Note: the PDK is modified. The flow below ran on ASAP7 with modified .lib files, in which the cells' delays, pin capacitances and power were randomly rescaled. The results are therefore not those of the original ASAP7. The other PDK files (.lef, .gds, wire RC) are unchanged.

$ cat config.mk
export PLATFORM = asap7
export DESIGN_NAME = dual_dm_io_responder
export DESIGN_NICKNAME = d
export VERILOG_FILES = /design/src/rtl/dual_dm_io_responder.sv
export SDC_FILE = /design/constraint.sdc
export NUM_CORES = 1
export LEC_CHECK = 0
export ABC_AREA = 0
export BC_NLDM_LIB_FILES = /design/modified/asap7sc7p5t_AO_RVT_FF_nldm_211120.lib /design/modified/asap7sc7p5t_INVBUF_RVT_FF_nldm_220122.lib /design/modified/asap7sc7p5t_OA_RVT_FF_nldm_211120.lib /design/modified/asap7sc7p5t_SIMPLE_RVT_FF_nldm_211120.lib /design/modified/asap7sc7p5t_SEQ_RVT_FF_nldm_220123.lib
export BUFFER_PORTS_ARGS = -buffer_cell BUFx4_ASAP7_75t_R
export CORE_MARGIN = 2
export CORE_UTILIZATION = 40
export CORNER = BC
export CTS_CLUSTER_DIAMETER = 20
export DETAILED_ROUTE_END_ITERATION = 8
export PLACE_DENSITY_LB_ADDON = 0.05
export SKIP_LAST_GASP = 1
export SYNTH_ARGS = -nofsm -noshare
export SYNTH_HDL_FRONTEND = slang
export SYNTH_SLANG_ARGS = --single-unit
$ cat constraint.sdc
# times in ps, capacitances in fF
create_clock -name clk -period 420 [get_ports clk]
set_input_delay 63 -clock clk [delete_from_list [all_inputs] [get_ports clk]]
set_output_delay 63 -clock clk [all_outputs]
set_load 2 [all_outputs]
$ cat src/rtl/dual_dm_io_responder.sv
// rtl/dual_dm_io_responder.sv - dual-core DM responder: RAM/I-O decode, write conflict arbitration, board I/O, inter-core lock
module dual_dm_io_responder #(
    parameter int SW_W  = 10,
    parameter int HEX_W = 16,
    parameter int CNT_W = 16
) (
    input  logic             clk,
    input  logic             rst,
    input  logic [8:0]       p0_DM_maddr,
    input  logic [15:0]      p0_DM_wdata,
    input  logic             p0_DM_write_mem,
    output logic [15:0]      p0_DM_rdata,
    input  logic [8:0]       p1_DM_maddr,
    input  logic [15:0]      p1_DM_wdata,
    input  logic             p1_DM_write_mem,
    output logic [15:0]      p1_DM_rdata,
    output logic [7:0]       ram_addr_a,
    output logic [7:0]       ram_addr_b,
    output logic [15:0]      ram_data_a,
    output logic [15:0]      ram_data_b,
    output logic             ram_we_a,
    output logic             ram_we_b,
    input  logic [15:0]      ram_q_a,
    input  logic [15:0]      ram_q_b,
    input  logic [SW_W-1:0]  SW,
    output logic [SW_W-1:0]  LEDR,
    output logic [HEX_W-1:0] hex_value,
    output logic [CNT_W-1:0] conflict_count
);

    localparam logic [8:0] ADDR_SW   = 9'h100;
    localparam logic [8:0] ADDR_LEDR = 9'h101;
    localparam logic [8:0] ADDR_HEX  = 9'h102;
    localparam logic [8:0] ADDR_LOCK = 9'h103;
    localparam logic [8:0] ADDR_CNT  = 9'h104;

    typedef enum logic [1:0] {
        LOCK_FREE = 2'd0,
        LOCK_OWN0 = 2'd1,
        LOCK_OWN1 = 2'd2
    } lock_state_t;

    lock_state_t      lock_state;
    logic [SW_W-1:0]  sw_meta;
    logic [SW_W-1:0]  sw_sync;
    logic [SW_W-1:0]  ledr_q;
    logic [HEX_W-1:0] hex_q;
    logic [CNT_W-1:0] cnt_q;

    logic             conflict;
    logic             wr0_eff;
    logic             wr1_eff;
    logic             lock_rd0;
    logic             lock_rd1;
    logic             lock_val0;
    logic             lock_val1;
    logic             cnt_clear;
    logic [15:0]      sw_ext;
    logic [15:0]      ledr_ext;
    logic [15:0]      hex_ext;
    logic [15:0]      cnt_ext;
    logic [15:0]      io_rd0;
    logic [15:0]      io_rd1;
    logic             sel_io0;
    logic             sel_io1;
    logic [15:0]      io_q0;
    logic [15:0]      io_q1;

    function automatic logic [15:0] io_read(
        input logic [8:0]  addr,
        input logic        lock_bit,
        input logic [15:0] sw_v,
        input logic [15:0] ledr_v,
        input logic [15:0] hex_v,
        input logic [15:0] cnt_v
    );
        logic [15:0] v;
        case (addr)
            ADDR_SW:   v = sw_v;
            ADDR_LEDR: v = ledr_v;
            ADDR_HEX:  v = hex_v;
            ADDR_LOCK: v = {15'd0, lock_bit};
            ADDR_CNT:  v = cnt_v;
            default:   v = 16'd0;
        endcase
        return v;
    endfunction

    always_comb begin
        conflict  = p0_DM_write_mem & p1_DM_write_mem & (p0_DM_maddr == p1_DM_maddr);
        // core 1 always wins a same-address write, so only core 0 is ever suppressed
        wr0_eff   = p0_DM_write_mem & ~conflict;
        wr1_eff   = p1_DM_write_mem;
        lock_rd0  = (p0_DM_maddr == ADDR_LOCK) & ~p0_DM_write_mem;
        lock_rd1  = (p1_DM_maddr == ADDR_LOCK) & ~p1_DM_write_mem;
        // port 0 has priority when both ports try to take a free lock
        lock_val0 = (lock_state == LOCK_OWN1);
        lock_val1 = (lock_state == LOCK_OWN0) | ((lock_state == LOCK_FREE) & lock_rd0);
        cnt_clear = (wr0_eff & (p0_DM_maddr == ADDR_CNT)) | (wr1_eff & (p1_DM_maddr == ADDR_CNT));
        sw_ext    = 16'(sw_sync);
        ledr_ext  = 16'(ledr_q);
        hex_ext   = 16'(hex_q);
        cnt_ext   = 16'(cnt_q);
        io_rd0    = io_read(p0_DM_maddr, lock_val0, sw_ext, ledr_ext, hex_ext, cnt_ext);
        io_rd1    = io_read(p1_DM_maddr, lock_val1, sw_ext, ledr_ext, hex_ext, cnt_ext);
    end

    assign ram_addr_a     = p0_DM_maddr[7:0];
    assign ram_addr_b     = p1_DM_maddr[7:0];
    assign ram_data_a     = p0_DM_wdata;
    assign ram_data_b     = p1_DM_wdata;
    assign ram_we_a       = p0_DM_write_mem & ~p0_DM_maddr[8] & ~conflict;
    assign ram_we_b       = p1_DM_write_mem & ~p1_DM_maddr[8];

    assign p0_DM_rdata    = sel_io0 ? io_q0 : ram_q_a;
    assign p1_DM_rdata    = sel_io1 ? io_q1 : ram_q_b;
    assign LEDR           = ledr_q;
    assign hex_value      = hex_q;
    assign conflict_count = cnt_q;

    always_ff @(posedge clk) begin
        if (rst) begin
            sw_meta    <= '0;
            sw_sync    <= '0;
            ledr_q     <= '0;
            hex_q      <= '0;
            cnt_q      <= '0;
            lock_state <= LOCK_FREE;
            sel_io0    <= 1'b1;
            sel_io1    <= 1'b1;
            io_q0      <= 16'd0;
            io_q1      <= 16'd0;
        end else begin
            sw_meta <= SW;
            sw_sync <= sw_meta;
            sel_io0 <= p0_DM_maddr[8];
            sel_io1 <= p1_DM_maddr[8];
            io_q0   <= io_rd0;
            io_q1   <= io_rd1;

            if (wr1_eff && p1_DM_maddr == ADDR_LEDR)
                ledr_q <= p1_DM_wdata[SW_W-1:0];
            else if (wr0_eff && p0_DM_maddr == ADDR_LEDR)
                ledr_q <= p0_DM_wdata[SW_W-1:0];

            if (wr1_eff && p1_DM_maddr == ADDR_HEX)
                hex_q <= p1_DM_wdata[HEX_W-1:0];
            else if (wr0_eff && p0_DM_maddr == ADDR_HEX)
                hex_q <= p0_DM_wdata[HEX_W-1:0];

            // a clear beats the increment even when the clearing write is itself a conflict
            if (cnt_clear)
                cnt_q <= '0;
            else if (conflict && cnt_q != {CNT_W{1'b1}})
                cnt_q <= cnt_q + 1'b1;

            case (lock_state)
                LOCK_FREE: begin
                    if (lock_rd0)
                        lock_state <= LOCK_OWN0;
                    else if (lock_rd1)
                        lock_state <= LOCK_OWN1;
                end
                LOCK_OWN0: begin
                    if (wr0_eff && p0_DM_maddr == ADDR_LOCK)
                        lock_state <= LOCK_FREE;
                end
                LOCK_OWN1: begin
                    if (wr1_eff && p1_DM_maddr == ADDR_LOCK)
                        lock_state <= LOCK_FREE;
                end
                default: lock_state <= LOCK_FREE;
            endcase
        end
    end

endmodule

$ cat asap7_excerpts/config.mk
# Some lines of asap7/config.mk
# The design's config.mk overrides what is set with ?=.
export DONT_USE_CELLS          = *x1p*_ASAP7* *xp*_ASAP7*
export DONT_USE_CELLS          += SDF* ICG*
export PLACE_DENSITY ?= 0.60
export MIN_ROUTING_LAYER       ?= M2
export MIN_CLK_ROUTING_LAYER   ?= M4
export MAX_ROUTING_LAYER       ?= M7
$ cat asap7_excerpts/tech.lef
# Some lines of asap7/lef/asap7_tech_1x_201209.lef
LAYER M1
  TYPE ROUTING ;
  DIRECTION VERTICAL ;
  PITCH 0.036 ;
  WIDTH 0.018 ;
END M1
LAYER M2
  TYPE ROUTING ;
  DIRECTION HORIZONTAL ;
  WIDTH 0.018 ;
  PITCH 0.045 0.036 ;
END M2
LAYER M3
  TYPE ROUTING ;
  DIRECTION VERTICAL ;
  PITCH 0.036 ;
  WIDTH 0.018 ;
END M3
LAYER M4
  TYPE ROUTING ;
  DIRECTION HORIZONTAL ;
  PITCH 0.048 ;
  WIDTH 0.024 ;
END M4
LAYER M5
  TYPE ROUTING ;
  DIRECTION VERTICAL ;
  PITCH 0.048 ;
  WIDTH 0.024 ;
END M5
LAYER M6
  TYPE ROUTING ;
  DIRECTION HORIZONTAL ;
  PITCH 0.064 ;
  WIDTH 0.032 ;
END M6
LAYER M7
  TYPE ROUTING ;
  DIRECTION VERTICAL ;
  PITCH 0.064 ;
  WIDTH 0.032 ;
  TYPE ROUTING ;
  DIRECTION VERTICAL ;
END M7
# Some lines of asap7/lef/asap7sc7p5t_28_R_1x_220121a.lef
SITE asap7sc7p5t
  CLASS CORE ;
  SIZE 0.054 BY 0.270 ;
END asap7sc7p5t
$ cat asap7_excerpts/setRC.tcl
# Some lines of asap7/setRC.tcl
# Resistance in kohm and capacitance in fF, per um of wire. Final timing uses extracted values instead.
set_layer_rc -layer M2 -resistance 4.62311E-02 -capacitance 1.84542E-01
set_layer_rc -layer M3 -resistance 3.63251E-02 -capacitance 1.53955E-01
set_layer_rc -layer M4 -resistance 2.03083E-02 -capacitance 1.89434E-01
set_layer_rc -layer M5 -resistance 1.93005E-02 -capacitance 1.71593E-01
set_layer_rc -layer M6 -resistance 1.18619E-02 -capacitance 1.76146E-01
set_layer_rc -layer M7 -resistance 1.25311E-02 -capacitance 1.47030E-01
set_wire_rc -signal -resistance 3.23151E-02 -capacitance 1.73323E-01
set_wire_rc -clock -resistance 5.13971E-02 -capacitance 1.44549E-01
$ cat asap7_excerpts/modified/cells.lib
/* modified .lib: these are not the original PDK's values */
/* Excerpt of the modified library that the flow read. Cells: for some kinds of gate, the type with
   the most total area after synthesis of run 1. It also covers part of the worst setup path after
   layout of run 1. Some of that path's arcs have their delay table, with only the index points near
   the path's slews and loads. Where several tables fit an arc's edges, the slowest sets its delay;
   tables that set no delay on this path are left out. Further tables are examples, with their first
   few index points only. All files have the units and conditions of the first. Other cells,
   attributes and tables are omitted. */
/* /design/modified/asap7sc7p5t_AO_RVT_FF_nldm_211120.lib (modified) */
library (asap7sc7p5t_AO_RVT_FF_nldm_211120) {
  delay_model : table_lookup;
  capacitive_load_unit (1,ff);
  leakage_power_unit : "1pW";
  time_unit : "1ps";
  voltage_unit : "1V";
  input_threshold_pct_fall : 50;
  input_threshold_pct_rise : 50;
  nom_voltage : 0.77;
  output_threshold_pct_fall : 50;
  output_threshold_pct_rise : 50;
  slew_lower_threshold_pct_fall : 10;
  slew_lower_threshold_pct_rise : 10;
  slew_upper_threshold_pct_fall : 90;
  slew_upper_threshold_pct_rise : 90;
  lu_table_template (delay_template_7x7_x1) {
    variable_1 : input_net_transition;
    variable_2 : total_output_net_capacitance;
  }
  cell (AO21x1_ASAP7_75t_R) {
    area : 0.08748;
    leakage_power () {
      value : 97.598;
    }
    pin (Y) {
      direction : output;
      function : "(A1 * A2) + (B)";
      timing () {
        related_pin : "B";
        timing_sense : positive_unate;
        timing_type : combinational;
        when : "(!A1 * A2)";
        cell_fall (delay_template_7x7_x1) {
          index_1 ("10, 20, 40");
          index_2 ("0.72, 1.44");
          values ( \
            "21.897, 24.8681", \
            "24.7374, 27.7382", \
            "29.1237, 32.2391" \
          );
        }
      }
    }
    pin (A1) {
      direction : input;
      capacitance : 0.502206;
      rise_capacitance : 0.502206;
      fall_capacitance : 0.495394;
    }
    pin (A2) {
      direction : input;
      capacitance : 0.51368;
      rise_capacitance : 0.51368;
      fall_capacitance : 0.513541;
    }
    pin (B) {
      direction : input;
      capacitance : 0.513915;
      rise_capacitance : 0.507723;
      fall_capacitance : 0.513915;
    }
  }
}
/* /design/modified/asap7sc7p5t_INVBUF_RVT_FF_nldm_220122.lib (modified) */
library (asap7sc7p5t_INVBUF_RVT_FF_nldm_211120) {
  lu_table_template (delay_template_7x7_x1) {
    variable_1 : input_net_transition;
    variable_2 : total_output_net_capacitance;
  }
  power_lut_template (power_template_7x7_x1) {
    variable_1 : input_transition_time;
    variable_2 : total_output_net_capacitance;
  }
  cell (BUFx2_ASAP7_75t_R) {
    area : 0.0729;
    leakage_power () {
      value : 153.952;
    }
    pin (Y) {
      direction : output;
      function : "A";
      internal_power () {
        related_pin : "A";
        rise_power (power_template_7x7_x1) {
          index_1 ("5, 10");
          index_2 ("1.44, 2.88, 5.76");
          values ( \
            "0.268115, 0.280351, 0.293337", \
            "0.26009, 0.270744, 0.283107" \
          );
        }
      }
    }
    pin (A) {
      direction : input;
      capacitance : 0.652057;
      rise_capacitance : 0.652057;
      fall_capacitance : 0.651678;
    }
  }
  cell (BUFx4_ASAP7_75t_R) {
    area : 0.10206;
    pin (Y) {
      direction : output;
      function : "A";
      timing () {
        related_pin : "A";
        timing_sense : positive_unate;
        timing_type : combinational;
        cell_fall (delay_template_7x7_x1) {
          index_1 ("10, 20, 40");
          index_2 ("2.88, 5.76");
          values ( \
            "28.4295, 32.0603", \
            "33.2512, 36.8607", \
            "41.8872, 45.5718" \
          );
        }
      }
    }
    pin (A) {
      direction : input;
      capacitance : 0.657622;
      rise_capacitance : 0.657622;
      fall_capacitance : 0.657083;
    }
  }
  cell (INVx1_ASAP7_75t_R) {
    area : 0.04374;
    leakage_power () {
      value : 42.0749;
    }
    pin (Y) {
      direction : output;
      function : "!A";
      timing () {
        related_pin : "A";
        timing_sense : negative_unate;
        timing_type : combinational;
        cell_rise (delay_template_7x7_x1) {
          index_1 ("5, 10, 20");
          index_2 ("0.72, 1.44, 2.88");
          values ( \
            "5.09658, 7.03448, 10.8292", \
            "6.54694, 8.68469, 12.4623", \
            "8.59948, 11.4391, 15.9136" \
          );
        }
      }
    }
    pin (A) {
      direction : input;
      capacitance : 0.724739;
      rise_capacitance : 0.724699;
      fall_capacitance : 0.724739;
    }
  }
}
/* /design/modified/asap7sc7p5t_OA_RVT_FF_nldm_211120.lib (modified) */
library (asap7sc7p5t_OA_RVT_FF_nldm_211120) {
  lu_table_template (delay_template_7x7_x1) {
    variable_1 : input_net_transition;
    variable_2 : total_output_net_capacitance;
  }
  cell (OAI21x1_ASAP7_75t_R) {
    area : 0.11664;
    leakage_power () {
      value : 146.519;
    }
    pin (Y) {
      direction : output;
      function : "(!A1 * !A2) + (!B)";
      timing () {
        related_pin : "A1";
        timing_sense : negative_unate;
        timing_type : combinational;
        cell_rise (delay_template_7x7_x1) {
          index_1 ("5, 10, 20");
          index_2 ("0.72, 1.44, 2.88");
          values ( \
            "7.77658, 9.73084, 13.5119", \
            "9.31211, 11.2357, 15.0284", \
            "11.8747, 14.254, 18.3166" \
          );
        }
      }
    }
    pin (A1) {
      direction : input;
      capacitance : 1.14007;
      rise_capacitance : 1.14007;
      fall_capacitance : 1.12693;
    }
    pin (A2) {
      direction : input;
      capacitance : 0.992606;
      rise_capacitance : 0.991401;
      fall_capacitance : 0.992606;
    }
    pin (B) {
      direction : input;
      capacitance : 1.26858;
      rise_capacitance : 1.26801;
      fall_capacitance : 1.26858;
    }
  }
}
/* /design/modified/asap7sc7p5t_SIMPLE_RVT_FF_nldm_211120.lib (modified) */
library (asap7sc7p5t_SIMPLE_RVT_FF_nldm_250407) {
  lu_table_template (delay_template_7x7) {
    variable_1 : input_net_transition;
    variable_2 : total_output_net_capacitance;
  }
  power_lut_template (power_template_7x7) {
    variable_1 : input_transition_time;
    variable_2 : total_output_net_capacitance;
  }
  cell (AND2x2_ASAP7_75t_R) {
    area : 0.08748;
    cell_leakage_power : 129.773;
    leakage_power () {
      value : 129.773;
    }
    pin (Y) {
      direction : output;
      function : "(A * B)";
      timing () {
        related_pin : "A";
        timing_sense : positive_unate;
        timing_type : combinational;
        cell_rise (delay_template_7x7) {
          index_1 ("5, 10, 20");
          index_2 ("1.44, 2.88, 5.76");
          values ( \
            "20.2305, 23.6946, 29.6701", \
            "21.5809, 25.0416, 31.0093", \
            "23.9907, 27.4699, 33.4552" \
          );
        }
      }
    }
    pin (A) {
      direction : input;
      capacitance : 0.520285;
      rise_capacitance : 0.520285;
      fall_capacitance : 0.509897;
    }
    pin (B) {
      direction : input;
      capacitance : 0.53085;
      rise_capacitance : 0.530048;
      fall_capacitance : 0.53085;
    }
  }
  cell (NAND2x1_ASAP7_75t_R) {
    area : 0.08748;
    cell_leakage_power : 121.218;
    leakage_power () {
      value : 121.218;
    }
    pin (Y) {
      direction : output;
      function : "(!A) + (!B)";
      timing () {
        related_pin : "A";
        timing_sense : negative_unate;
        timing_type : combinational;
        cell_rise (delay_template_7x7) {
          index_1 ("5, 10, 20");
          index_2 ("0.72, 1.44");
          values ( \
            "10.7018, 13.4649", \
            "12.9637, 15.7433", \
            "16.9661, 20.2734" \
          );
        }
      }
    }
    pin (A) {
      direction : input;
      capacitance : 1.26241;
      rise_capacitance : 1.26241;
      fall_capacitance : 1.22301;
    }
    pin (B) {
      direction : input;
      capacitance : 1.26424;
      rise_capacitance : 1.26236;
      fall_capacitance : 1.26424;
    }
  }
  cell (NOR2x1_ASAP7_75t_R) {
    area : 0.08748;
    cell_leakage_power : 97.7093;
    leakage_power () {
      value : 97.7093;
    }
    pin (Y) {
      direction : output;
      function : "(!A * !B)";
      timing () {
        related_pin : "B";
        timing_sense : negative_unate;
        timing_type : combinational;
        cell_fall (delay_template_7x7) {
          index_1 ("80, 160, 320");
          index_2 ("0.72, 1.44");
          values ( \
            "13.6, 17.8953", \
            "17.5203, 23.183", \
            "22.5972, 30.1547" \
          );
        }
      }
      internal_power () {
        related_pin : "B";
        rise_power (power_template_7x7) {
          index_1 ("5, 10, 20");
          index_2 ("0.72, 1.44");
          values ( \
            "0.81006, 0.828781", \
            "0.789246, 0.804771", \
            "0.785568, 0.793445" \
          );
        }
      }
    }
    pin (A) {
      direction : input;
      capacitance : 1.31822;
      rise_capacitance : 1.27383;
      fall_capacitance : 1.31822;
    }
    pin (B) {
      direction : input;
      capacitance : 1.33607;
      rise_capacitance : 1.33607;
      fall_capacitance : 1.3337;
    }
  }
  cell (OR3x1_ASAP7_75t_R) {
    area : 0.08748;
    cell_leakage_power : 139.061;
    leakage_power () {
      value : 139.061;
    }
    pin (Y) {
      direction : output;
      function : "(A) + (B) + (C)";
      timing () {
        related_pin : "A";
        timing_sense : positive_unate;
        timing_type : combinational;
        cell_rise (delay_template_7x7) {
          index_1 ("5, 10");
          index_2 ("0.72, 1.44, 2.88");
          values ( \
            "8.88712, 10.7388, 14.2096", \
            "10.1391, 11.9931, 15.4705" \
          );
        }
      }
    }
    pin (A) {
      direction : input;
      capacitance : 0.653695;
      rise_capacitance : 0.653695;
      fall_capacitance : 0.652467;
    }
    pin (B) {
      direction : input;
      capacitance : 0.613187;
      rise_capacitance : 0.60146;
      fall_capacitance : 0.613187;
    }
    pin (C) {
      direction : input;
      capacitance : 0.646268;
      rise_capacitance : 0.633163;
      fall_capacitance : 0.646268;
    }
  }
  cell (XOR2x2_ASAP7_75t_R) {
    area : 0.16038;
    cell_leakage_power : 403.763;
    leakage_power () {
      value : 403.763;
    }
    pin (Y) {
      direction : output;
      function : "(A * !B) + (!A * B)";
      timing () {
        related_pin : "A";
        timing_sense : non_unate;
        timing_type : combinational;
        cell_rise (delay_template_7x7) {
          index_1 ("5, 10, 20");
          index_2 ("1.44, 2.88, 5.76");
          values ( \
            "27.461, 30.5343, 35.7661", \
            "29.2053, 32.2836, 37.5143", \
            "32.239, 35.3198, 40.5538" \
          );
        }
      }
    }
    pin (A) {
      direction : input;
      capacitance : 1.08545;
      rise_capacitance : 1.0014;
      fall_capacitance : 1.08545;
    }
    pin (B) {
      direction : input;
      capacitance : 1.1791;
      rise_capacitance : 1.1791;
      fall_capacitance : 1.17197;
    }
  }
}
/* /design/modified/asap7sc7p5t_SEQ_RVT_FF_nldm_220123.lib (modified) */
library (asap7sc7p5t_SEQ_RVT_FF_nldm_220123) {
  lu_table_template (delay_template_7x7) {
    variable_1 : input_net_transition;
    variable_2 : total_output_net_capacitance;
  }
  power_lut_template (passive_power_template_7x1) {
    variable_1 : input_transition_time;
  }
  cell (DFFHQNx1_ASAP7_75t_R) {
    area : 0.2916;
    leakage_power () {
      value : 308.931;
    }
    pin (QN) {
      direction : output;
      function : "IQN";
      timing () {
        related_pin : "CLK";
        timing_sense : non_unate;
        timing_type : rising_edge;
        cell_rise (delay_template_7x7) {
          index_1 ("20, 40, 80");
          index_2 ("11.52, 23.04, 46.08");
          values ( \
            "51.657, 73.548, 116.962", \
            "54.3272, 76.2214, 119.628", \
            "57.7948, 79.6975, 123.103" \
          );
        }
      }
    }
    pin (CLK) {
      direction : input;
      capacitance : 0.647292;
      rise_capacitance : 0.641637;
      fall_capacitance : 0.647292;
      internal_power () {
        when : "(!D * !QN)";
        fall_power (passive_power_template_7x1) {
          index_1 ("5, 10, 20");
          values ( \
            "1.04381, 1.03539, 1.02789" \
          );
        }
      }
    }
    pin (D) {
      direction : input;
      capacitance : 0.770474;
      rise_capacitance : 0.770474;
      fall_capacitance : 0.767877;
    }
    ff (IQN,IQNN) {
      clocked_on : "CLK";
      next_state : "!D";
    }
  }
}
# results with the modified .lib
# Use of the excerpt's cells after synthesis of run 1
[synth_cells_by_type] cell="DFFHQNx1" n=98 area_um2=28.577
[synth_cells_by_type] cell="NOR2x1" n=65 area_um2=5.686
[synth_cells_by_type] cell="BUFx2" n=77 area_um2=5.613
[synth_cells_by_type] cell="AO21x1" n=63 area_um2=5.511
[synth_cells_by_type] cell="NAND2x1" n=46 area_um2=4.024
[synth_cells_by_type] cell="OAI21x1" n=30 area_um2=3.499
[synth_cells_by_type] cell="INVx1" n=63 area_um2=2.756
[synth_cells_by_type] cell="AND2x2" n=30 area_um2=2.624
[synth_cells_by_type] cell="OR3x1" n=30 area_um2=2.624
[synth_cells_by_type] cell="XOR2x2" n=4 area_um2=0.642
[synth_cells_by_type] cell="other types (27)" n=154 area_um2=19.071
[synth_cells_by_type] cell="total" n=660 area_um2=80.627

# Slew, load and delay along the final worst setup path of run 1
# Extracted parasitics: loads include the wires, and delays are computed at the effective capacitance, not at the whole load.
[layout_launch] path_kind="flip-flop to output port" launch_clock_arrival_ps=74.5
[layout_arcs] cell="DFFHQNx1" arc="CLK -> QN" edge_in_out="rise -> rise" wire_delay_in_ps=0.0 in_slew_ps=34.3 fanout=32 output_load_fF=33.89 cell_delay_ps=89.2 out_arrival_ps=163.7
[layout_arcs] cell="NOR2x1" arc="B -> Y" edge_in_out="rise -> fall" wire_delay_in_ps=16.9 in_slew_ps=166.9 fanout=1 output_load_fF=1.35 cell_delay_ps=22.7 out_arrival_ps=203.3
[layout_arcs] cell="AO21x1" arc="B -> Y" edge_in_out="fall -> fall" wire_delay_in_ps=0.3 in_slew_ps=30.6 fanout=1 output_load_fF=0.68 cell_delay_ps=26.9 out_arrival_ps=230.5
[layout_arcs] cell="BUFx4" arc="A -> Y" edge_in_out="fall -> fall" wire_delay_in_ps=0.0 in_slew_ps=13.4 fanout=1 output_load_fF=2.28 cell_delay_ps=29.2 out_arrival_ps=259.7
[layout_path_end] arrival_time_ps=260.0 required_time_ps=357.0 path_slack_ps=97.0

# results with the modified .lib
==> results of run 1 <==
[path summary, 6_finish.rpt]
check                           cells after the start  slack, ps                end               from
worst max-delay path                                3         97     p1_DM_rdata[5]            sel_io1
worst min-delay path                                2         18            sel_io0     p0_DM_maddr[8]
worst max register to register                      5        202  conflict_count[7]  conflict_count[3]
worst min register to register                      1         26         sw_sync[7]         sw_meta[7]
[cells by family (layout without fill, tap and decap cells)]
family                 count (synthesis)  count (layout)  share of synthesized area [%]
AND/OR/NAND/NOR                      215             215                          24.23
AO/OA/AOI/OAI                        187             187                          26.42
buffers and inverters                154             302                          12.69
flip-flops                            98              98                          35.44
XOR/XNOR                               6               6                          1.212
[final cells by class]
cell class	count	share of cell area, %
Inverter	63	2.739
Multi-Input combinational cell	408	41.57
Sequential cell	98	28.41
Clock buffer	11	1.058
Tap cell	102	2.957
Timing Repair Buffer	223	22.57
Clock inverter	5	0.7101
[metal layers]
| metal | GRT usage (%) | vias up | share of wire (%) |
|---|---|---|---|
| M2 | 16.27 | 3207 | 36 |
| M6 | 0 | 0 | 0 |
| M1 | - | 2479 | - |
| M4 | 3.724 | 136 | 10 |
| M7 | 0 | - | 0 |
| M5 | 3.045 | 2 | 6.7 |
| M3 | 16.59 | 404 | 47 |
[power by group through the flow]
stage | Sequential (mW) | Combinational, mW | Clock (mW)
2_1_floorplan | 0.526 | 0.0620 | 0
3_3_place_gp | 0.531 | 0.122 | 0
3_5_place_dp | 0.531 | 0.123 | 0
4_1_cts | 0.512 | 0.123 | 0.238
5_1_grt | 0.512 | 0.126 | 0.250
6_report | 0.512 | 0.122 | 0.237
[stage by stage]
stage               util, %  worst slack, ps  power [mW]  instance area (sq um)
floorplan                 -            159.2      0.5878                  80.63
finish                51.84            97.04      0.8703                  100.6
global placement      50.92            96.52      0.6532                  98.82
global route          51.84            85.64      0.8882                  100.6
detailed placement    50.92            87.97      0.6538                  98.82
CTS                   51.84            98.34      0.8729                  100.6
[synthesized netlist by cell type (13+ instances only)]
library cell  count  area, sq um
AND2x2           30        2.624
AO21x1           63        5.511
BUFx2            77        5.613
DFFHQNx1         98        28.58
INVx1            63        2.756
NAND2x1          46        4.024
NOR2x1           65        5.686
OA211x2          21        2.449
OA21x2           24        2.449
OAI21x1          30        3.499
OAI22x1          24        3.499
OR3x1            30        2.624
OR4x1            13        1.327
[worst max-delay path, cell delays in order, from the launching register on]
cell      delay, ps
DFFHQNx1         89
NOR2x1           23
AO21x1           27
BUFx4            29
[state kept, by name (all words and copies together) (netlist names)]
signal,cells
conflict_count,16
hex_value,16
io_q0,16
LEDR,10
io_q1,16
sel_io1,1
sel_io0,1
lock_state,2
sw_sync,10
sw_meta,10
==> impl_metrics.env, run 1 <==
export IMPL_cts_buffers=9
export IMPL_ctsHoldBuffers=0
export IMPL_drc_errors=0
export IMPL_sw_frac_of_total_pct=22.77
export IMPL_routedLengthm2_microns=813
export IMPL_rsz0062_at_grt="false"
export IMPL_cts_tree="done"
export IMPL_cp_arrival_ps=260
export IMPL_switchingPower_uw=198.1
export IMPL_core_region_area_sq_um=194.1
export IMPL_area_delta_synth_final_pct=24.77
export IMPL_grt_max_degree=50
export IMPL_cp_start_kind="register"
export IMPL_p_int_uw=672.0
export IMPL_final_seq_area_sq_um=28.58
export IMPL_final_cell_mix="BUFx4, DFFHQNx1, NOR2x1"
export IMPL_hold_viol_final=0
export IMPL_period_share_pct=76.90
export IMPL_post_cts_resized=0
export IMPL_power_per_cell_area_nw_per_um2=8651
export IMPL_cp_end_kind="output port"
export IMPL_outcome="complete, no violations"
export IMPL_finalNonFillerCells=910
export IMPL_drive_gt1_share_pct=43.56
export IMPL_cts_num_sinks=98
export IMPL_finalMaxSlewViolations=0
export IMPL_leakagePower_nw=113.5
export IMPL_fmax_ghz=3.096
export IMPL_worstMarginPinSlew_ps=166.9
export IMPL_finalClockSkew_ps=5.045
export IMPL_cts_setup_buffers=0
export IMPL_min_delay_path_class="in2reg"
export IMPL_drt_total_wl_mm=2.274
export IMPL_max_slew_margin_rel_pct=47.85
export IMPL_dr_wl_m4_microns=231
export IMPL_grt_overflow_total=0
export IMPL_die_width_microns=18.20
export IMPL_dp_cells=894
export IMPL_place_detailed_hpwl_mm=1.870
export IMPL_vias_per_cell=6.844
export IMPL_crit_type="reg2out"
export IMPL_layout_commonest_cell="BUFx4"
export IMPL_grt_pass1_wl_mm=3.369
export IMPL_peakVddDrop_mv=2.758
export IMPL_dr_total_vias=6228
export IMPL_synth_nets=756
export IMPL_floorplan_die_area_sq_um=331.1
export IMPL_synth_area_sq_um=80.63
export IMPL_ys_types=37
export IMPL_cp_required_ps=357
export IMPL_grt_pass1_vias=6067
export IMPL_postSynthCellCount=660
export IMPL_io_pins=220
export IMPL_start_util_pct=41.54
export IMPL_cap_viol_max_count=0
export IMPL_ys_warn_count=1
export IMPL_clkPwrFrac_pct=27.2
export IMPL_fp_dieH_microns=18.20
export IMPL_p_seq_share_pct=58.8
export IMPL_io_buffers=219
export IMPL_async_flop_share_pct=0
export IMPL_ctsLongestPathBuffers=2
export IMPL_m3_wirelength_mm=1.076
export IMPL_multi_input_area_sq_um=41.82
export IMPL_setup_violations=0
export IMPL_min_period_ps=323.0
export IMPL_num_fill_cells=1051
export IMPL_wl_per_cell_microns=2.499
export IMPL_grt_use_total_pct=8.136
export IMPL_clock_latency_ps=75
export IMPL_syn_area_per_cell_sq_um=0.1222
export IMPL_htreeDepth=3
export IMPL_ys_seq_elements=98
export IMPL_dr_pass1_iters=4
export IMPL_ys_flop_type="DFFHQNx1"
export IMPL_path_max_fanout=32
export IMPL_clk_pin_slew_ps=34
export IMPL_row_count=51
export IMPL_place_gp_congestion=0.5656
export IMPL_setup_tns_final_ps=0
export IMPL_yosysSeqAreaShare_pct=35.44
export IMPL_cts_root_buffer="BUFx4"
export IMPL_nets=899
export IMPL_drtIter0Drc=125
export IMPL_ant_nets=0
export IMPL_p_comb_share_pct=14.0
export IMPL_diodes=0
export IMPL_whs_ps=18.33
Note: power is estimated with default switching activity, not from simulation.
==> inputs of run 2 (changes only) <==
Clock period 420 ps to 310 ps, I/O delays scaled along.
# results with the modified .lib
==> run 2 against run 1 <==
Power grew 32%. Critical endpoint is now p0_DM_rdata[4]. Sequential power is 35% higher. Clock power up 22%. Critical path depth unchanged. Clock skew rose by 1.3 ps. Combinational power rose by 37%.
==> impl_metrics.env, run 2 (synthesis results as in run 1) <==
export IMPL_worstMarginPinSlew_ps=161.4
export IMPL_hold_viol_final=0
export IMPL_cp_required_ps=264
export IMPL_use_m4_pct=3.437
export IMPL_outcome="complete, no violations"
export IMPL_vias_per_cell=6.854
export IMPL_start_util_pct=41.54
export IMPL_p_int_uw=895.9
export IMPL_grt_max_degree=33
export IMPL_pre_cts_ws_ps=16.31
export IMPL_drc_errors=0
export IMPL_hold_depth=2
export IMPL_clkPwrFrac_pct=25.2
export IMPL_worstReg2RegStart="conflict_count[1]"
export IMPL_min_period_ps=295.6
export IMPL_dr_total_vias=6285
export IMPL_htreeDepth=3
export IMPL_setup_tns_final_ps=0
export IMPL_cp_end_kind="output port"
export IMPL_leakagePower_nw=115.3
export IMPL_post_cts_resized=0
export IMPL_max_stage_delay_ps=89
export IMPL_cap_viol_max_count=0
export IMPL_final_cell_mix="BUFx4, DFFHQNx1, NOR2x1"
export IMPL_clk_pin_slew_ps=32
export IMPL_crit_chain="NOR2x1, AO21x1, BUFx4"
export IMPL_drtIter0Drc=139
export IMPL_grt_pass1_vias=6018
export IMPL_row_count=51
export IMPL_top_usage_layer="M3"
export IMPL_cp_buffers_inverters=1
export IMPL_nets=908
export IMPL_p_comb_share_pct=14.5
export IMPL_io_pins=220
export IMPL_num_fill_cells=1045
export IMPL_fp_dieH_microns=18.20
export IMPL_multi_input_area_sq_um=41.82
export IMPL_grt_pass1_wl_mm=3.353
export IMPL_dr_pass1_iters=4
export IMPL_peakVddDrop_mv=3.093
export IMPL_grt_use_total_pct=8.090
export IMPL_cp_depth=3
export IMPL_final_seq_area_sq_um=28.58
export IMPL_place_gp_congestion=0.5658
export IMPL_crit_type="reg2out"
export IMPL_period_share_pct=95.34
export IMPL_reg2reg_depth=5
export IMPL_io_buffers=219
export IMPL_grt_overflow_total=0
export IMPL_wl_per_cell_microns=2.484
export IMPL_ctsLongestPathBuffers=2
export IMPL_setup_violations=0
export IMPL_grtUsagem3_pct=16.52
export IMPL_cts_root_buffer="BUFx4"
export IMPL_diodes=0
export IMPL_sw_frac_of_total_pct=21.95
export IMPL_switchingPower_uw=252.0
export IMPL_finalClockSkew_ps=6.338
export IMPL_cp_arrival_ps=249
export IMPL_hold_start="SW[9]"
export IMPL_layout_commonest_cell="BUFx4"
export IMPL_p_seq_share_pct=60.3
export IMPL_power_per_cell_area_nw_per_um2=11370
export IMPL_drt_total_wl_mm=2.278
export IMPL_crit_family="flip-flops"
export IMPL_clock_latency_ps=75
export IMPL_max_slew_margin_rel_pct=49.56
export IMPL_fmax_ghz=3.383
export IMPL_cts_num_sinks=98
export IMPL_core_region_area_sq_um=194.1
export IMPL_ant_nets=0
export IMPL_cts_tree="done"
export IMPL_place_detailed_hpwl_mm=1.881
export IMPL_fin_ws_ps=14.45
export IMPL_crit_start="sel_io0"
export IMPL_min_delay_path_class="in2reg"
export IMPL_area_delta_synth_final_pct=25.28
export IMPL_use_m2_pct=16.03
export IMPL_rsz0062_at_grt="false"
export IMPL_path_max_fanout=32
export IMPL_cts_buffers=9
export IMPL_cp_start_kind="register"
export IMPL_drive_gt1_share_pct=44.05
export IMPL_finalMaxSlewViolations=0
export IMPL_cts_setup_buffers=0
export IMPL_die_width_microns=18.20
export IMPL_cp_slowest_cell="DFFHQNx1"
export IMPL_floorplan_die_area_sq_um=331.1
[run 2: final timing paths]
kind / to / slack (ps)
worst max-delay path: p0_DM_rdata[4] / 14
worst min-delay path: sw_meta[9] / 5
worst max register to register: conflict_count[7] / 89
worst min register to register: sw_sync[6] / 25
[run 2: layer usage]
| layer | up-vias | part of all wire, % | routed length (microns) |
|---|---|---|---|
| M1 | 2496 | - | - |
| M2 | 3203 | 36 | 814 |
| M3 | 443 | 48 | 1085 |
| M4 | 143 | 9.6 | 219 |
| M5 | 0 | 6.9 | 158 |
| M6 | 0 | 0 | 0 |
| M7 | - | 0 | 0 |
[run 2: stage by stage]
| stage | utilization (%) | hold WS (ps) | std cells | total power [mW] | area, sq um |
|---|---|---|---|---|---|
| after floorplan | - | 25.99 | 660 | 0.7964 | 80.63 |
| after global routing | 52.05 | 0.07450 | 917 | 1.171 | 101.0 |
| after detailed placement | 51.25 | 26.21 | 900 | 0.8858 | 99.46 |
| after CTS | 51.93 | 2.002 | 914 | 1.149 | 100.8 |
| final | 52.05 | 4.583 | 917 | 1.148 | 101.0 |
| after global placement | 51.25 | 26.32 | 900 | 0.8851 | 99.46 |
[run 2: area by class of cell]
| type | count | share of cell area, % |
|---|---|---|
| Multi-Input combinational cell | 408 | 41.40 |
| Inverter | 63 | 2.728 |
| Clock inverter | 3 | 0.2598 |
| Sequential cell | 98 | 28.29 |
| Clock buffer | 11 | 1.054 |
| Timing Repair Buffer | 232 | 23.33 |
| Tap cell | 102 | 2.945 |
[run 2: power groups by stage]
stage	clock network, mW	logic [mW]	registers, mW
detailed placement	0	0.167	0.719
floorplan	0	0.0840	0.712
global route	0.305	0.172	0.694
finish	0.289	0.167	0.693
global placement	0	0.166	0.719
CTS	0.290	0.167	0.693
[run 2: timing repair]
action | CTS | global route
hold buffers | 0 | 3
endpoints found under the hold margin | 0 | 3
setup endpoints to repair | 0 | 0
==> inputs of run 3 (changes only) <==
Settings changed: ABC_AREA 0 to 1.
# results with the modified .lib
==> run 3 against run 2 <==
Synthesized area grew 9.3%. Global-route usage rose by 0.12 points. Critical endpoint is now p0_DM_rdata[15]. Fmax is 1.3% higher. Combinational power rose by 16%. Register-to-register slack got worse by 19 ps. First-iteration DRC count is 2.9% higher. Setup slack better by 3.8 ps. Final cell count rose by 11%. Utilization decreased by 0.45 points. Worst hold slack gained 0.12 ps. Count of clock-buffer cells in the layout decreased by 2. Critical path type unchanged. Final area up 9.8%.
==> impl_metrics.env, run 3 <==
export IMPL_yosys_top_cells_area="DFFHQNx1, NOR2x1, AOI21x1"
export IMPL_htreeDepth=3
export IMPL_period_share_pct=94.10
export IMPL_crit_chain="NOR2x1, AO21x1, BUFx4"
export IMPL_io_buffers=219
export IMPL_setup_violations=0
export IMPL_design_area_sq_um=110.9
export IMPL_dp_cells=991
export IMPL_drtIter0Drc=143
export IMPL_grt_overflow_total=0
export IMPL_setup_tns_final_ps=0
export IMPL_finalClockSkew_ps=7.265
export IMPL_synth_top_cell_by_area="DFFHQNx1"
export IMPL_row_count=54
export IMPL_io_pins=220
export IMPL_dpl_cell_area_sq_um=107.9
export IMPL_hold_viol_final=0
export IMPL_dr_total_vias=6860
export IMPL_postSynthCellCount=735
export IMPL_grt_max_degree=39
export IMPL_crit_type="reg2out"
export IMPL_ant_nets=0
export IMPL_ctsLongestPathBuffers=2
export IMPL_path_max_fanout=32
export IMPL_finalNonFillerCells=1018
export IMPL_cp_end_kind="output port"
export IMPL_crit_family="flip-flops"
export IMPL_drc_errors=0
export IMPL_clock_latency_ps=78
export IMPL_final_cell_mix="BUFx4, DFFHQNx1, NOR2x1"
export IMPL_drive_gt1_share_pct=38.35
export IMPL_cts_tree="done"
export IMPL_max_slew_margin_rel_pct=53.79
export IMPL_cts_buffers=9
export IMPL_clk_pin_slew_ps=37
export IMPL_synth_area_sq_um=88.11
export IMPL_min_delay_path_class="in2reg"
export IMPL_layout_commonest_cell="BUFx4"
export IMPL_worstMarginPinSlew_ps=147.9
export IMPL_cp_start_kind="register"
export IMPL_floorplan_die_area_sq_um=355.0
export IMPL_post_synth_top_count_cell="DFFHQNx1"
export IMPL_min_period_ps=291.7
export IMPL_ys_warn_count=1
export IMPL_rsz0062_at_grt="false"
export IMPL_grt_pass1_wl_mm=3.719
export IMPL_syn_area_per_cell_sq_um=0.1199
export IMPL_wl_per_cell_microns=2.409
export IMPL_ys_types=32
export IMPL_cp_arrival_ps=245
export IMPL_ys_seq_elements=98
export IMPL_core_region_area_sq_um=214.9
export IMPL_max_stage_delay_ps=89
export IMPL_yosysSeqAreaShare_pct=32.43
export IMPL_start_util_pct=40.99
export IMPL_peakVddDrop_mv=2.798
export IMPL_cp_slowest_cell="DFFHQNx1"
export IMPL_grt_pass1_vias=6554
export IMPL_fp_dieH_microns=18.84
export IMPL_power_mw=1.243
export IMPL_post_route_util_pct=51.59
export IMPL_cts_root_buffer="BUFx4"
export IMPL_vias_per_cell=6.739
export IMPL_outcome="complete, no violations"
export IMPL_diodes=0
export IMPL_cp_required_ps=264
export IMPL_die_width_microns=18.84
export IMPL_cp_buffers_inverters=1
export IMPL_dr_pass1_iters=4
export IMPL_async_flop_share_pct=0
export IMPL_fmax_ghz=3.428
export IMPL_area_delta_synth_final_pct=25.86
export IMPL_cts_num_sinks=98
export IMPL_nets=1001
export IMPL_synth_nets=831
export IMPL_ys_flop_type="DFFHQNx1"
export IMPL_cap_viol_max_count=0
export IMPL_synth_top_area_share_pct=32.43
export IMPL_place_gp_congestion=0.5815
export IMPL_finalMaxSlewViolations=0
export IMPL_power_per_cell_area_nw_per_um2=11210
export IMPL_drt_total_wl_mm=2.452
export IMPL_grt_use_total_pct=8.209
export IMPL_place_detailed_hpwl_mm=2.101
export IMPL_leakagePower_nw=122.1
export IMPL_synth_common_cells="DFFHQNx1, NOR2x1, INVx1, BUFx2, AOI21x1"
==> run 3: cell types whose count changed after synthesis, moves of 13 or more <==
cell / before / now
INVx1: 63 / 90
OAI21x1: 30 / 53
AND2x2: 30 / 17
NOR2x1: 65 / 96
AO21x1: 63 / 34
AOI21x1: 3 / 59
OA211x2: 21 / 0
OR3x1: 30 / 8
==> run 3: power breakdown <==
group          total, mW  leakage [nW]  switching [mW]  internal (mW)
registers          0.696          32.9          0.0102          0.686
clock network      0.354          2.17           0.225          0.128
logic              0.193          87.0          0.0735          0.120
==> run 3: through the flow <==
| stage | setup WS (ps) | hold WS (ps) |
|---|---|---|
| 6_report | 18.30 | 4.706 |
| 2_1_floorplan | 68.42 | 25.99 |
| 3_3_place_gp | 22.50 | 26.78 |
| 4_1_cts | 3.098 | 0.2498 |
| 5_1_grt | 5.147 | 0.3193 |
| 3_5_place_dp | 19.53 | 26.52 |
==> run 3: final timing paths <==
check	start	to	slack, ps	cells past startpoint
worst max register to register	conflict_count[1]	conflict_count[10]	70	8
worst min-delay path	p1_DM_maddr[8]	sel_io1	5	3
worst min register to register	sw_meta[6]	sw_sync[6]	24	1
worst max-delay path	sel_io0	p0_DM_rdata[15]	18	3
==> run 3: layout make-up <==
| cell class | count | area [sq um] |
|---|---|---|
| Tap cell | 108 | 3.149 |
| Sequential cell | 98 | 28.59 |
| Fill cell | 1180 | 104.0 |
| Inverter | 99 | 4.564 |
| Timing Repair Buffer | 243 | 24.47 |
| Multi-Input combinational cell | 454 | 47.95 |
| Clock buffer | 9 | 0.9185 |
| Clock inverter | 7 | 1.254 |
==> run 3: logic make-up after synthesis <==
logic type | count (synthesis) | share of synthesized area (%)
AND/OR/NAND/NOR | 220 | 23.00
XOR/XNOR | 8 | 1.456
flip-flops | 98 | 32.43
AO/OA/AOI/OAI | 226 | 29.97
buffers and inverters | 183 | 13.14
==> run 3: what timing repair did <==
| item | in CTS | in global routing |
|---|---|---|
| setup endpoints to repair | 0 | 12 |
| gates resized for setup | 0 | 1 |
| setup buffers | 0 | 0 |
| endpoints found under the hold margin | 19 | 0 |
| hold buffers | 11 | 0 |
==> run 3: metal layers <==
metal	part of all wire [%]	global-route usage (%)	wire, microns	up-vias
M7	0	0	0	-
M2	39	18.03	951	3541
M6	0	0	0	0
M5	5.8	3.319	141	0
M1	-	-	-	2715
M3	43	14.85	1064	481
M4	12	4.180	296	123
==> run 3: worst register-to-register path, stage delays in order (launching register included) <==
cell	delay, ps
DFFHQNx1	37
INVx1	22
NAND2x1	30
OR3x1	30
NOR3x1	18
NOR2x2	29
BUFx3	39
NAND2x1	20
AOI21x1	12
